[config.mk]
export PLATFORM = ihp-sg13g2
export DESIGN_NAME = if_fetch_stage
export DESIGN_NICKNAME = d
export VERILOG_FILES = /design/src/rtl/if_fetch_stage.sv
export SDC_FILE = /design/constraint.sdc
export NUM_CORES = 1
export LEC_CHECK = 0
export BUFFER_PORTS_ARGS = -buffer_cell sg13g2_buf_2
export CORE_MARGIN = 35
export CORE_UTILIZATION = 35
export DETAILED_ROUTE_END_ITERATION = 8
export GPL_TIMING_DRIVEN = 0
export PLACE_DENSITY = 0.64
export SLEW_MARGIN = 15
export SYNTH_ARGS = -nofsm -noshare
export SYNTH_HDL_FRONTEND = slang
export SYNTH_SLANG_ARGS = --single-unit
export TNS_END_PERCENT = 5
[constraint.sdc]
create_clock -name clk -period 1.85 [get_ports clk]
set_input_delay 0.555 -clock clk [delete_from_list [all_inputs] [get_ports clk]]
set_output_delay 0.555 -clock clk [all_outputs]
set_load 0.01 [all_outputs]
[src/rtl/if_fetch_stage.sv]
// rtl/if_fetch_stage.sv - IF-stage fetch engine: PC ownership, single-outstanding imem read, IF/ID hold
module if_fetch_stage #(
  parameter logic [31:0] RESET_PC = 32'h0000_0000,
  parameter logic [31:0] PC_STEP  = 32'd4
) (
  input  logic        clk,
  input  logic        nrst,
  input  logic        stall,
  input  logic        i_redirect,
  input  logic [31:0] i_redirect_target,
  output logic        o_imem_req,
  output logic [31:0] o_imem_addr,
  input  logic        i_imem_ready,
  input  logic        i_imem_rvalid,
  input  logic [31:0] i_imem_rdata,
  output logic [31:0] o_ID_data_PCNext,
  output logic [31:0] o_ID_data_instruction,
  output logic        o_ID_bubble
);

  typedef enum logic [1:0] {
    ST_REQ   = 2'd0,
    ST_WAIT  = 2'd1,
    ST_VALID = 2'd2
  } state_t;

  state_t      r_state;
  logic [31:0] r_pc;
  logic        r_discard;
  logic        r_valid;
  logic [31:0] r_instr;
  logic [31:0] r_pcnext;

  state_t      w_state_nxt;
  logic [31:0] w_pc_nxt;
  logic        w_discard_nxt;
  logic        w_valid_nxt;
  logic        w_capture;
  logic        w_accept;
  logic [31:0] w_pc_plus;

  // Request is gated by reset so nothing reaches memory while nrst is low.
  assign o_imem_req  = (r_state == ST_REQ) && nrst;
  assign o_imem_addr = r_pc;
  assign w_accept    = o_imem_req && i_imem_ready;
  assign w_pc_plus   = r_pc + PC_STEP;

  assign o_ID_data_PCNext      = r_pcnext;
  assign o_ID_data_instruction = r_instr;
  assign o_ID_bubble           = ~r_valid;

  // Next-state logic: redirect beats stall and is honoured in every state.
  always_comb begin
    w_state_nxt   = r_state;
    w_pc_nxt      = r_pc;
    w_discard_nxt = r_discard;
    w_valid_nxt   = r_valid;
    w_capture     = 1'b0;
    case (r_state)
      ST_REQ: begin
        if (w_accept) begin
          w_state_nxt = ST_WAIT;
        end
        if (i_redirect) begin
          w_pc_nxt = i_redirect_target;
          // The old request is already in flight; its data must be dropped.
          if (w_accept) begin
            w_discard_nxt = 1'b1;
          end
        end
      end
      ST_WAIT: begin
        if (i_redirect) begin
          w_pc_nxt = i_redirect_target;
        end
        if (i_imem_rvalid) begin
          if (r_discard || i_redirect) begin
            w_discard_nxt = 1'b0;
            w_state_nxt   = ST_REQ;
          end else begin
            w_capture   = 1'b1;
            w_valid_nxt = 1'b1;
            w_state_nxt = ST_VALID;
          end
        end else if (i_redirect) begin
          w_discard_nxt = 1'b1;
        end
      end
      ST_VALID: begin
        if (i_redirect) begin
          w_pc_nxt    = i_redirect_target;
          w_valid_nxt = 1'b0;
          w_state_nxt = ST_REQ;
        end else if (!stall) begin
          w_pc_nxt    = w_pc_plus;
          w_valid_nxt = 1'b0;
          w_state_nxt = ST_REQ;
        end
      end
      default: begin
        w_state_nxt   = ST_REQ;
        w_discard_nxt = 1'b0;
        w_valid_nxt   = 1'b0;
      end
    endcase
  end

  // Control state register.
  always_ff @(posedge clk or negedge nrst) begin
    if (!nrst) begin
      r_state   <= ST_REQ;
      r_pc      <= RESET_PC;
      r_discard <= 1'b0;
      r_valid   <= 1'b0;
    end else begin
      r_state   <= w_state_nxt;
      r_pc      <= w_pc_nxt;
      r_discard <= w_discard_nxt;
      r_valid   <= w_valid_nxt;
    end
  end

  // IF/ID payload registers only move on an accepted read response.
  always_ff @(posedge clk or negedge nrst) begin
    if (!nrst) begin
      r_instr  <= 32'h0000_0000;
      r_pcnext <= 32'h0000_0000;
    end else if (w_capture) begin
      r_instr  <= i_imem_rdata;
      r_pcnext <= w_pc_plus;
    end
  end

endmodule

==> results of run 1 <==
-- placed cells by master, fill, tap and decap left out, types with 5 or more instances in the layout --
cell type and instances:
nor2_1 18, and3_1 5, mux2_1 37, xnor2_1 19
nor2b_1 6, nand4_1 16, xor2_1 10, nor3_1 8
a21o_1 8, buf_16 16, buf_1 74, or2_1 6
nand3_1 18, a21oi_1 15, nand2_1 53, inv_1 30
o21ai_1 70, nand2b_1 5, a22oi_1 17, buf_2 183
and2_1 7, dfrbpq_1 100
-- per-layer routing --
| layer | share of wire (%) | track usage, % | wire, µm | up-vias |
|---|---|---|---|---|
| Metal5 | 0.049 | 0 | 13 | - |
| Metal2 | 53 | 16.7 | 14100 | 2135 |
| Metal1 | - | - | - | 2296 |
| Metal4 | 2.8 | 0 | 754 | 5 |
| Metal3 | 45 | 10.6 | 11900 | 135 |
-- final timing paths --
check                                startpoint                   end  slack (ns)  cells past startpoint
max                                        nrst            o_imem_req        0.07                      6
min                        o_ID_data_PCNext[13]  o_ID_data_PCNext[13]        0.28                      2
max reg2reg                          r_state[0]        o_imem_addr[5]        0.15                     10
min reg2reg                o_ID_data_PCNext[13]  o_ID_data_PCNext[13]        0.28                      2
max in group asynchronous                  nrst       o_imem_addr[24]        0.41                      5
min in group asynchronous                  nrst               r_valid        0.64                      2
-- logic make-up after synthesis --
kind of cell | after synthesis | share of synthesized area, %
AND/OR/NAND/NOR | 159 | 16.0
XOR/XNOR | 29 | 4.68
AO/OA/AOI/OAI | 111 | 11.9
multiplexers | 37 | 7.46
flip-flops | 100 | 54.4
buffers and inverters | 66 | 5.48
-- cell type report --
| cell class | instances | area, µm² |
|---|---|---|
| timing repair buffer | 212 | 1860 |
| multi-input combinational | 336 | 3630 |
| sequential | 100 | 4900 |
| fill | 1457 | 13100 |
| inverter | 18 | 98.0 |
| clock inverter | 12 | 65.3 |
| buffer | 48 | 396 |
| clock buffer | 17 | 749 |
-- per-stage QoR --
stage / power (mW) / util (%) / setup WS, ns
2_1_floorplan: 4.98 / - / 0.355
3_3_place_gp: 5.96 / 42.4 / -0.673
3_5_place_dp: 6.03 / 43.8 / -0.362
4_1_cts: 8.03 / 47.1 / 0.0365
5_1_grt: 8.30 / 47.2 / 0.00351
6_report: 7.94 / 47.2 / 0.0746
-- power groups by stage --
stage / Clock [mW] / Sequential [mW] / Combinational [mW]
2_1_floorplan: 0 / 4.40 / 0.580
3_3_place_gp: 0 / 4.28 / 1.67
3_5_place_dp: 0 / 4.29 / 1.73
4_1_cts: 2.02 / 4.28 / 1.73
5_1_grt: 2.09 / 4.35 / 1.86
6_report: 1.98 / 4.28 / 1.68
-- state kept, by name, indices dropped and copies added (netlist names) --
signal                 flops
r_discard                  1
o_ID_data_PCNext          32
o_imem_addr               32
r_state                    2
o_ID_data_instruction     32
r_valid                    1
-- worst max-delay path, cell delays in order --
cell and delay [ns]:
buf_2 0.09, buf_2 0.16, buf_4 0.16, inv_1 0.04
nor3_1 0.09, buf_2 0.12
-- timing repair --
item                       in CTS  in global routing
gates resized for setup         5                  8
hold endpoints to repair        0                  0
hold buffers                    0                  0
pin swaps                       0                  2
setup endpoints to repair      16                 50
==> results by group, run 1 <==
Status
  – Outcome: finished, violations left
  – Failing checks: max-fanout violations

Placement
  – GPL Wtd Cong: 0.566
  – Post-DP Area: between 10000 and 15000 µm²
  – Placed Cells: 715
  – DP HPWL: around 22 mm
  – IO Port Bufs: between 150 and 200

Synthesis
  – Synth Net Count: 572
  – Synth area leader: dfrbpq_1
  – Distinct cells, synth: 29
  – Syn. warnings: 1
  – Commonest cells post-synth: 100 x dfrbpq_1, 70 x o21ai_1, 54 x nand2_1
  – Synthesized flop and latch total: 100
  – Synth Flop Type: dfrbpq_1
  – Top cell type's share of synthesized area: 54.4%
  – Most common cell in the netlist: dfrbpq_1
  – Synthesized area: 9000 µm²
  – Largest cells by area after synthesis: dfrbpq_1 54%, mux2_1 7.5%, o21ai_1 7.1%
  – Post-Synthesis Cells: 502
  – Sequential fraction of the synthesis area: 54.4%
  – Syn_area_per_cell: 17.9 µm²

GRT
  – GR Overflow Total: 0
  – Initial antenna violation count: 0
  – Global Route Usage Sum: 6.68%
  – Vias in the first global route: 4730
  – First-pass GRT wire length: 38.0 mm
  – Largest net degree at the start of global routing: 17

Critical path
  – Crit path arrival time: 1.22 ns
  – CP Capture Type: output pin
  – Critical path type: input port to output pin
  – Worst path required time: between 1 and 1.5 ns
  – CP Launch Type: input port
  – Worst-path fanout max: 8

Pwr
  – Psw: 1.83 mW
  – Comb power frac: 21.2%
  – Maximum VDD drop: 12.6 mV
  – Flop pwr share: between 50% and 60%
  – Leakage Power: between 800 and 900 nW
  – Sw Share: between 20% and 30%
  – Pwr/cell area: 679 nW/µm²
  – Clock power share: 25.0%
  – Internal power: 6.11 mW

Clock tree
  – Clock latency at the later pin of the worst-skew pair: 0.30 ns
  – Clk pin slew, worst setup/hold paths: 0.03 ns
  – Clk buf depth: 2
  – Post-CTS repair timing setup buffer count: 0
  – Clock sink count: 100
  – CTS tree: built
  – Clock root buffer master: buf_8
  – H-tree depth: 4
  – CTS buffer count: 17

Detailed routing
  – ANT nets after route: 0
  – DRC viols: 0
  – DR WL/cell: 36.0 µm
  – Routed WL: 26.8 mm
  – Vias per inst: roughly 6
  – Routed via count: 4571
  – TritonRoute pass-1 iters: 4
  – Initial DRC count: 264

Die
  – Std cell rows: 41
  – Initial Util: 36.3%
  – Core area: 24800 µm²
  – Total Die Area: 53100 µm²
  – Die height: roughly 230 µm
  – Tapcells: 0
  – I/O pins: about 170
  – Die W: 230 µm

Hold path
  – Worst hold path class: flip-flop to flip-flop

STA
  – Slew HR: 84.0%
  – WHS: 0.284 ns
  – Worst-Margin Slew: 0.401 ns
  – Post-layout min period: 1.78 ns
  – Setup TNS: 0 ns
  – Max Clk Rate: 563 MHz
  – Max-fanout violation count: 1
  – Final worst path period share: between 90 and 100%
  – Clock skew: 0.00449 ns
  – RSZ-0062 raised after global routing: false
  – Hold Violations, Final: 0
  – Final setup violation count: 0
  – Pins Over Slew Limit: 0

Layout
  – Final nets: 803
  – Diode count: 0
  – Finished Layout Cells: 743
  – Layout area overhead: 30.0%
  – Fin area: roughly 12000 µm²
  – Share of layout cells above drive strength 1: 28.1%

Flow run
  – MaxCap Viol Count: 0
Power figures use the tool's default switching activity.
==> inputs of run 2 (changes only) <==
Settings changed: CTS_BUF_LIST set to sg13g2_buf_16.
==> results by group, run 2 (synthesized netlist as in run 1, its figures left out) <==
STA
  – Pins Over Slew Limit: 0 (unchanged)
  – RSZ-0062 raised after global routing: false (unchanged)
  – Slew HR: 84.2% (was 84.0%)
  – Clock skew: 0.00435 ns (was 0.00449 ns)
  – Worst-Margin Slew: 0.396 ns (was 0.401 ns)
  – Max Clk Rate: 566 MHz (was 563 MHz)
  – Worst setup margin: 0.0830 ns (was 0.0746 ns)
  – Final worst path period share: 95.5% (was 96.0%)
  – Max-fanout violation count: 1 (unchanged)
  – Hold Violations, Final: 0 (unchanged)
  – Final setup violation count: 0 (unchanged)
  – Post-layout min period: 1.77 ns (was 1.78 ns)

Critical path
  – CP max stage cell: buf_2 (unchanged)
  – CP Launch Type: input port (unchanged)
  – CP Capture Type: output pin (unchanged)
  – Critical path, cell by cell: buf_2, buf_2, buf_4, inv_1, nor3_1, buf_2 (unchanged)
  – Most used cell, CP: buf_2 (unchanged)
  – Max stage delay on crit path: 0.16 ns (about the same)
  – Crit path arrival time: 1.21 ns (was 1.22 ns)
  – Critical path type: input port to output pin (unchanged)
  – CP top delay family: buffers and inverters (unchanged)
  – Worst path required time: 1.29 ns (about the same)
  – Worst-path fanout max: 8 (unchanged)
  – WP buf/inv: 5 (unchanged)

Detailed routing
  – Routed via count: 4568 (was 4571)
  – Routed WL: 26.7 mm (was 26.8 mm)
  – Initial DRC count: 266 (was 264)
  – DR WL/cell: 36.0 µm (about the same)
  – DRC viols: 0 (unchanged)
  – TritonRoute pass-1 iters: 4 (unchanged)
  – WL Metal3: 11.9 mm (about the same)
  – ANT nets after route: 0 (unchanged)
  – Vias per inst: 6.16 (was 6.15)
  – Metal2 Wirelength: 14.0 mm (was 14.1 mm)
  – WL Metal4: 772 µm (was 754 µm)

Pwr
  – Internal power: 6.14 mW (was 6.11 mW)
  – Psw: 1.83 mW (about the same)
  – Sw Share: 23.0% (was 23.1%)
  – Clock power share: 25.3% (was 25.0%)
  – Maximum VDD drop: 12.6 mV (about the same)
  – Comb power frac: 21.1% (was 21.2%)
  – Flop pwr share: 53.6% (was 53.8%)
  – Leakage Power: 894 nW (was 895 nW)
  – Pwr/cell area: 681 nW/µm² (was 679 nW/µm²)
  – Total power: 7.98 mW (was 7.94 mW)

GRT
  – Largest net degree at the start of global routing: 17 (unchanged)
  – Global Route Usage Sum: 6.70% (was 6.68%)
  – Vias in the first global route: 4731 (was 4730)
  – GR Overflow Total: 0 (unchanged)
  – First-pass GRT wire length: 38.0 mm (about the same)
  – Initial antenna violation count: 0 (unchanged)

Clock tree
  – Clock latency at the later pin of the worst-skew pair: 0.22 ns (was 0.30 ns)
  – CTS tree: built (unchanged)
  – Clock sink count: 100 (unchanged)
  – Post-CTS repair timing setup buffer count: 0 (unchanged)
  – CTS buffer count: 17 (unchanged)
  – CTS Hold Bufs: 0 (unchanged)
  – Clk buf depth: 2 (unchanged)
  – Clk pin slew, worst setup/hold paths: 0.03 ns (about the same)
  – H-tree depth: 4 (unchanged)
  – Clock root buffer master: buf_16 (was buf_8)

Placement
  – GPL Wtd Cong: 0.566 (unchanged)
  – Post-DP Area: 10800 µm² (unchanged)
  – IO Port Bufs: 167 (unchanged)
  – Place WS: -0.362 ns (unchanged)
  – Placed Cells: 715 (unchanged)
  – DP HPWL: 22.2 mm (unchanged)

Layout
  – Util after Layout: 47.3% (was 47.2%)
  – Most common cell after layout, fill and taps aside: buf_2 (unchanged)
  – Share of layout cells above drive strength 1: 28.4% (was 28.1%)
  – Finished Layout Cells: 742 (was 743)
  – Layout area overhead: 30.2% (was 30.0%)
  – Diode count: 0 (unchanged)
  – Most frequent cells in the layout: 184 x buf_2, 100 x dfrbpq_1, 71 x buf_1 (was 183 x buf_2, 100 x dfrbpq_1, 74 x buf_1)
  – Fin area: 11700 µm² (about the same)
  – Final nets: 802 (was 803)

Die
  – Std cell rows: 41 (unchanged)
  – Initial Util: 36.3% (unchanged)
  – Die height: 230 µm (unchanged)
  – I/O pins: 168 (unchanged)
  – Tapcells: 0 (unchanged)
  – Core area: 24800 µm² (unchanged)
  – Die W: 230 µm (unchanged)
  – Total Die Area: 53100 µm² (unchanged)

Status
  – Outcome: finished, violations left (unchanged)
  – Failing checks: max-fanout violations (unchanged)

Hold path
  – Worst hold path class: flip-flop to flip-flop (unchanged)

Flow run
  – MaxCap Viol Count: 0 (unchanged)
[run 2: cell types whose count changed in the layout (fill, tap and decap cells not counted), sizes merged]
cell  change
buf       -1
[run 2: path summary, 6_finish.rpt]
path,startpoint,endpoint,slack [ns],cells after the start
setup / recovery,nrst,o_imem_req,0.08,6
hold / removal,o_ID_data_PCNext[18],o_ID_data_PCNext[18],0.28,2
setup reg to reg,o_imem_addr[2],o_imem_addr[24],0.16,10
hold reg to reg,o_ID_data_PCNext[18],o_ID_data_PCNext[18],0.28,2
max in group asynchronous,nrst,o_imem_addr[24],0.34,5
min in group asynchronous,nrst,r_valid,0.72,2
[run 2: layer usage]
metal	GRT usage, %	share of wire (%)	up-vias
Metal5	0	0.030	-
Metal4	0	2.9	2
Metal3	10.6	45	129
Metal2	16.8	52	2147
Metal1	-	-	2290
[run 2: tightest hold or removal path, stage by stage, from the launching register on]
cell and delay [ns]:
dfrbpq_1 0.17, nand2_1 0.04, o21ai_1 0.04
[run 2: power groups by stage]
| stage | Sequential (mW) | Combinational (mW) | Clock (mW) |
|---|---|---|---|
| global route | 4.35 | 1.87 | 2.12 |
| CTS | 4.29 | 1.73 | 2.04 |
| detailed placement | 4.29 | 1.73 | 0 |
| global placement | 4.28 | 1.67 | 0 |
| finish | 4.28 | 1.68 | 2.01 |
| floorplan | 4.40 | 0.580 | 0 |
[run 2: timing repair]
action / 4_1_cts / 5_1_grt
resized for setup: 6 / 10
endpoints found under the setup margin: 22 / 49
pin swaps: 0 / 2
[run 2: stage by stage]
| step | setup TNS, ns | hold slack (ns) |
|---|---|---|
| CTS | 0 | 0.283 |
| detailed placement | -7.67 | 0.275 |
| global route | 0 | 0.299 |
| floorplan | 0 | 0.287 |
| global placement | -18.43 | 0.273 |
| finish | 0 | 0.282 |
[run 2: layout make-up]
type                       count  area (µm²)
multi-input combinational    336        3630
clock buffer                  17         771
timing repair buffer         212        1870
buffer                        47         388
fill                        1453       13100
sequential                   100        4900
clock inverter                12        65.3
inverter                      18        98.0
==> inputs of run 3 (changes only) <==
--- a/config.mk
+++ b/config.mk
@@ -8,9 +8,9 @@
 export BUFFER_PORTS_ARGS = -buffer_cell sg13g2_buf_2
 export CORE_MARGIN = 35
-export CORE_UTILIZATION = 35
+export CORE_UTILIZATION = 30
 export CTS_BUF_LIST = sg13g2_buf_16
 export DETAILED_ROUTE_END_ITERATION = 8
 export GPL_TIMING_DRIVEN = 0
-export PLACE_DENSITY = 0.64
+export PLACE_DENSITY = 0.57
 export SLEW_MARGIN = 15
 export SYNTH_ARGS = -nofsm -noshare
==> constraint.sdc (replaced) <==
create_clock -name clk -period 1.85 [get_ports clk]
set_input_delay 0.37 -clock clk [delete_from_list [all_inputs] [get_ports clk]]
set_output_delay 0.37 -clock clk [all_outputs]
set_load 0.01 [all_outputs]
==> results by group, run 3 (synthesized netlist as in run 1, its figures left out) <==
Die
  – Std cell rows: 45 (was 41)
  – Die height: 243 µm (was 230 µm)
  – Initial Util: 30.6% (was 36.3%)
  – I/O pins: 168 (unchanged)
  – Total Die Area: 59100 µm² (was 53100 µm²)
  – Core area: 29400 µm² (was 24800 µm²)
  – Die W: 243 µm (was 230 µm)
  – Tapcells: 0 (unchanged)

Critical path
  – R2R setup slack: 0.15 ns (was 0.16 ns)
  – CP max stage cell: buf_1 (was buf_2)
  – Max stage delay on crit path: 0.18 ns (was 0.16 ns)
  – CP Launch Type: input port (unchanged)
  – Crit path arrival time: 1.81 ns (was 1.21 ns)
  – CP Capture Type: flip-flop (was output pin)
  – R2R depth: 10 (unchanged)
  – Most used cell, CP: buf_1 (was buf_2)
  – Worst-path fanout max: 8 (unchanged)
  – WP buf/inv: 9 (was 5)
  – R2r startpoint: o_imem_addr[2] (unchanged)
  – Worst path required time: 1.93 ns (was 1.29 ns)
  – CP top delay family: buffers and inverters (unchanged)
  – Critical path, cell by cell: buf_2, buf_1, buf_1, inv_1, a22oi_1, buf_1, buf_1, buf_2, buf_1, buf_2, a22oi_1 (was buf_2, buf_2, buf_4, inv_1, nor3_1, buf_2)
  – Critical path type: input port to flip-flop (was input port to output pin)
  – CP Depth: 11 (was 6)
  – R2R Path End: o_imem_addr[24] (unchanged)
  – Crit. Startpoint: i_redirect (was nrst)
  – Setup crit end: o_imem_addr[24] (was o_imem_req)

Pwr
  – Total power: 7.99 mW (was 7.98 mW)
  – Flop pwr share: 53.4% (was 53.6%)
  – Comb power frac: 21.3% (was 21.1%)
  – Leakage Power: 1180 nW (was 894 nW)
  – Internal power: 6.14 mW (about the same)
  – Maximum VDD drop: 7.28 mV (was 12.6 mV)
  – Sw Share: 23.1% (was 23.0%)
  – Pwr/cell area: 681 nW/µm² (about the same)
  – Psw: 1.85 mW (was 1.83 mW)
  – Clock power share: 25.2% (was 25.3%)

Placement
  – GPL Wtd Cong: 0.585 (was 0.566)
  – Placed Cells: 716 (was 715)
  – IO Port Bufs: 167 (unchanged)
  – DP HPWL: 23.1 mm (was 22.2 mm)
  – Place WS: -0.230 ns (was -0.362 ns)

Clock tree
  – H-tree depth: 4 (unchanged)
  – CTS tree: built (unchanged)
  – Clock sink count: 100 (unchanged)
  – Clk pin slew, worst setup/hold paths: 0.03 ns (about the same)
  – Clk buf depth: 2 (unchanged)
  – CTS buffer count: 17 (unchanged)
  – Clock root buffer master: buf_16 (unchanged)
  – Clock latency at the later pin of the worst-skew pair: 0.22 ns (about the same)

STA
  – Setup TNS: 0 ns (unchanged)
  – Final setup violation count: 0 (unchanged)
  – Worst setup margin: 0.123 ns (was 0.0830 ns)
  – Hold Violations, Final: 0 (unchanged)
  – Post-layout min period: 1.73 ns (was 1.77 ns)
  – Clock skew: 0.0106 ns (was 0.00435 ns)
  – Slew HR: 83.9% (was 84.2%)
  – Worst-Margin Slew: 0.404 ns (was 0.396 ns)
  – Pins Over Slew Limit: 0 (unchanged)
  – Max Clk Rate: 579 MHz (was 566 MHz)
  – Max-fanout violation count: 1 (unchanged)
  – RSZ-0062 raised after global routing: true (was false)
  – Final worst path period share: 93.4% (was 95.5%)
  – WHS: 0.280 ns (was 0.282 ns)

Layout
  – Diode count: 0 (unchanged)
  – Most common cell after layout, fill and taps aside: buf_2 (unchanged)
  – Layout area overhead: 30.3% (was 30.2%)
  – Reg area: 4900 µm² (unchanged)
  – Finished Layout Cells: 746 (was 742)
  – Most frequent cells in the layout: 180 x buf_2, 100 x dfrbpq_1, 80 x buf_1 (was 184 x buf_2, 100 x dfrbpq_1, 71 x buf_1)
  – Area of the multi-input gates: 3620 µm² (was 3630 µm²)
  – Final nets: 806 (was 802)
  – Share of layout cells above drive strength 1: 27.5% (was 28.4%)
  – FILL cells: 1834 (was 1453)

Hold path
  – Hold path depth: 2 (unchanged)
  – Min-Delay Startpoint: o_ID_data_PCNext[11] (was o_ID_data_PCNext[18])
  – Worst hold path class: flip-flop to flip-flop (unchanged)

Status
  – Failing checks: max-fanout violations (unchanged)
  – Outcome: finished, violations left (unchanged)

Detailed routing
  – ANT nets after route: 0 (unchanged)
  – Routed WL: 27.6 mm (was 26.7 mm)
  – Initial DRC count: 239 (was 266)
  – Vias per inst: 6.06 (was 6.16)
  – DR WL/cell: 37.0 µm (was 36.0 µm)
  – TritonRoute pass-1 iters: 4 (unchanged)
  – Routed via count: 4518 (was 4568)
  – DRC viols: 0 (unchanged)

GRT
  – Vias in the first global route: 4655 (was 4731)
  – Largest net degree at the start of global routing: 17 (unchanged)
  – First-pass GRT wire length: 38.1 mm (was 38.0 mm)
  – GR Overflow Total: 0 (unchanged)
  – Initial antenna violation count: 0 (unchanged)
  – Global Route Usage Sum: 6.01% (was 6.70%)

Flow run
  – MaxCap Viol Count: 0 (unchanged)
-- run 3: cell count changes in the layout (fill, tap and decap cells not counted) --
cell,delta
nand2_2,-1
buf_1,+9
buf_2,-4
buf_4,-1
nand2_1,+1
-- run 3: power groups by stage --
stage	combinational, mW	sequential (mW)	clock [mW]
after detailed placement	1.75	4.30	0
after global routing	1.89	4.33	2.12
after global placement	1.72	4.27	0
final	1.70	4.27	2.02
after CTS	1.77	4.28	2.05
after floorplan	0.580	4.40	0
-- run 3: how the worst min path moves through the flow --
| stage | endpoint | slack, ns |
|---|---|---|
| final | o_ID_data_PCNext[11] | 0.28 |
| after global routing | o_ID_data_instruction[30] | 0.30 |
| after CTS | o_ID_data_PCNext[4] | 0.28 |
| after detailed placement | o_ID_data_PCNext[4] | 0.28 |
| after global placement | o_ID_data_PCNext[12] | 0.27 |
| after floorplan | o_ID_data_PCNext[14] | 0.29 |
-- run 3: cell type report --
type                            instances  share of cell area [%]
Inverter                               18                   0.835
Multi-Input combinational cell        336                    30.9
Clock inverter                         12                   0.557
Timing Repair Buffer                  215                    16.0
Sequential cell                       100                    41.8
Clock buffer                           17                    6.57
Buffer                                 48                    3.37
-- run 3: timing repair --
action                     in CTS  in global routing
hold buffers                    0                  0
resized for setup               1                  6
setup buffers                   0                  1
pin swaps                       0                  2
setup endpoints to repair       5                 39
-- run 3: per-layer routing --
layer	track usage [%]	wire, µm	vias to the layer above
Metal2	14.1	14000	2135
Metal5	0	0	-
Metal4	0	370	0
Metal1	-	-	2302
Metal3	10.3	13300	81
-- run 3: worst register-to-register path, stage by stage, from the launching register on --
cell and delay [ns]:
dfrbpq_1 0.18, buf_2 0.08, buf_1 0.16, nand4_1 0.12, buf_1 0.16, nor2_2 0.18
buf_2 0.14, buf_2 0.15, and4_1 0.20, o21ai_1 0.07, a22oi_1 0.11
-- run 3: stage by stage --
step,util (%),cell area (µm²)
after floorplan,-,9000
after global placement,35.8,10500
after detailed placement,36.9,10900
after CTS,39.8,11700
after global routing,39.9,11700
final,39.9,11700
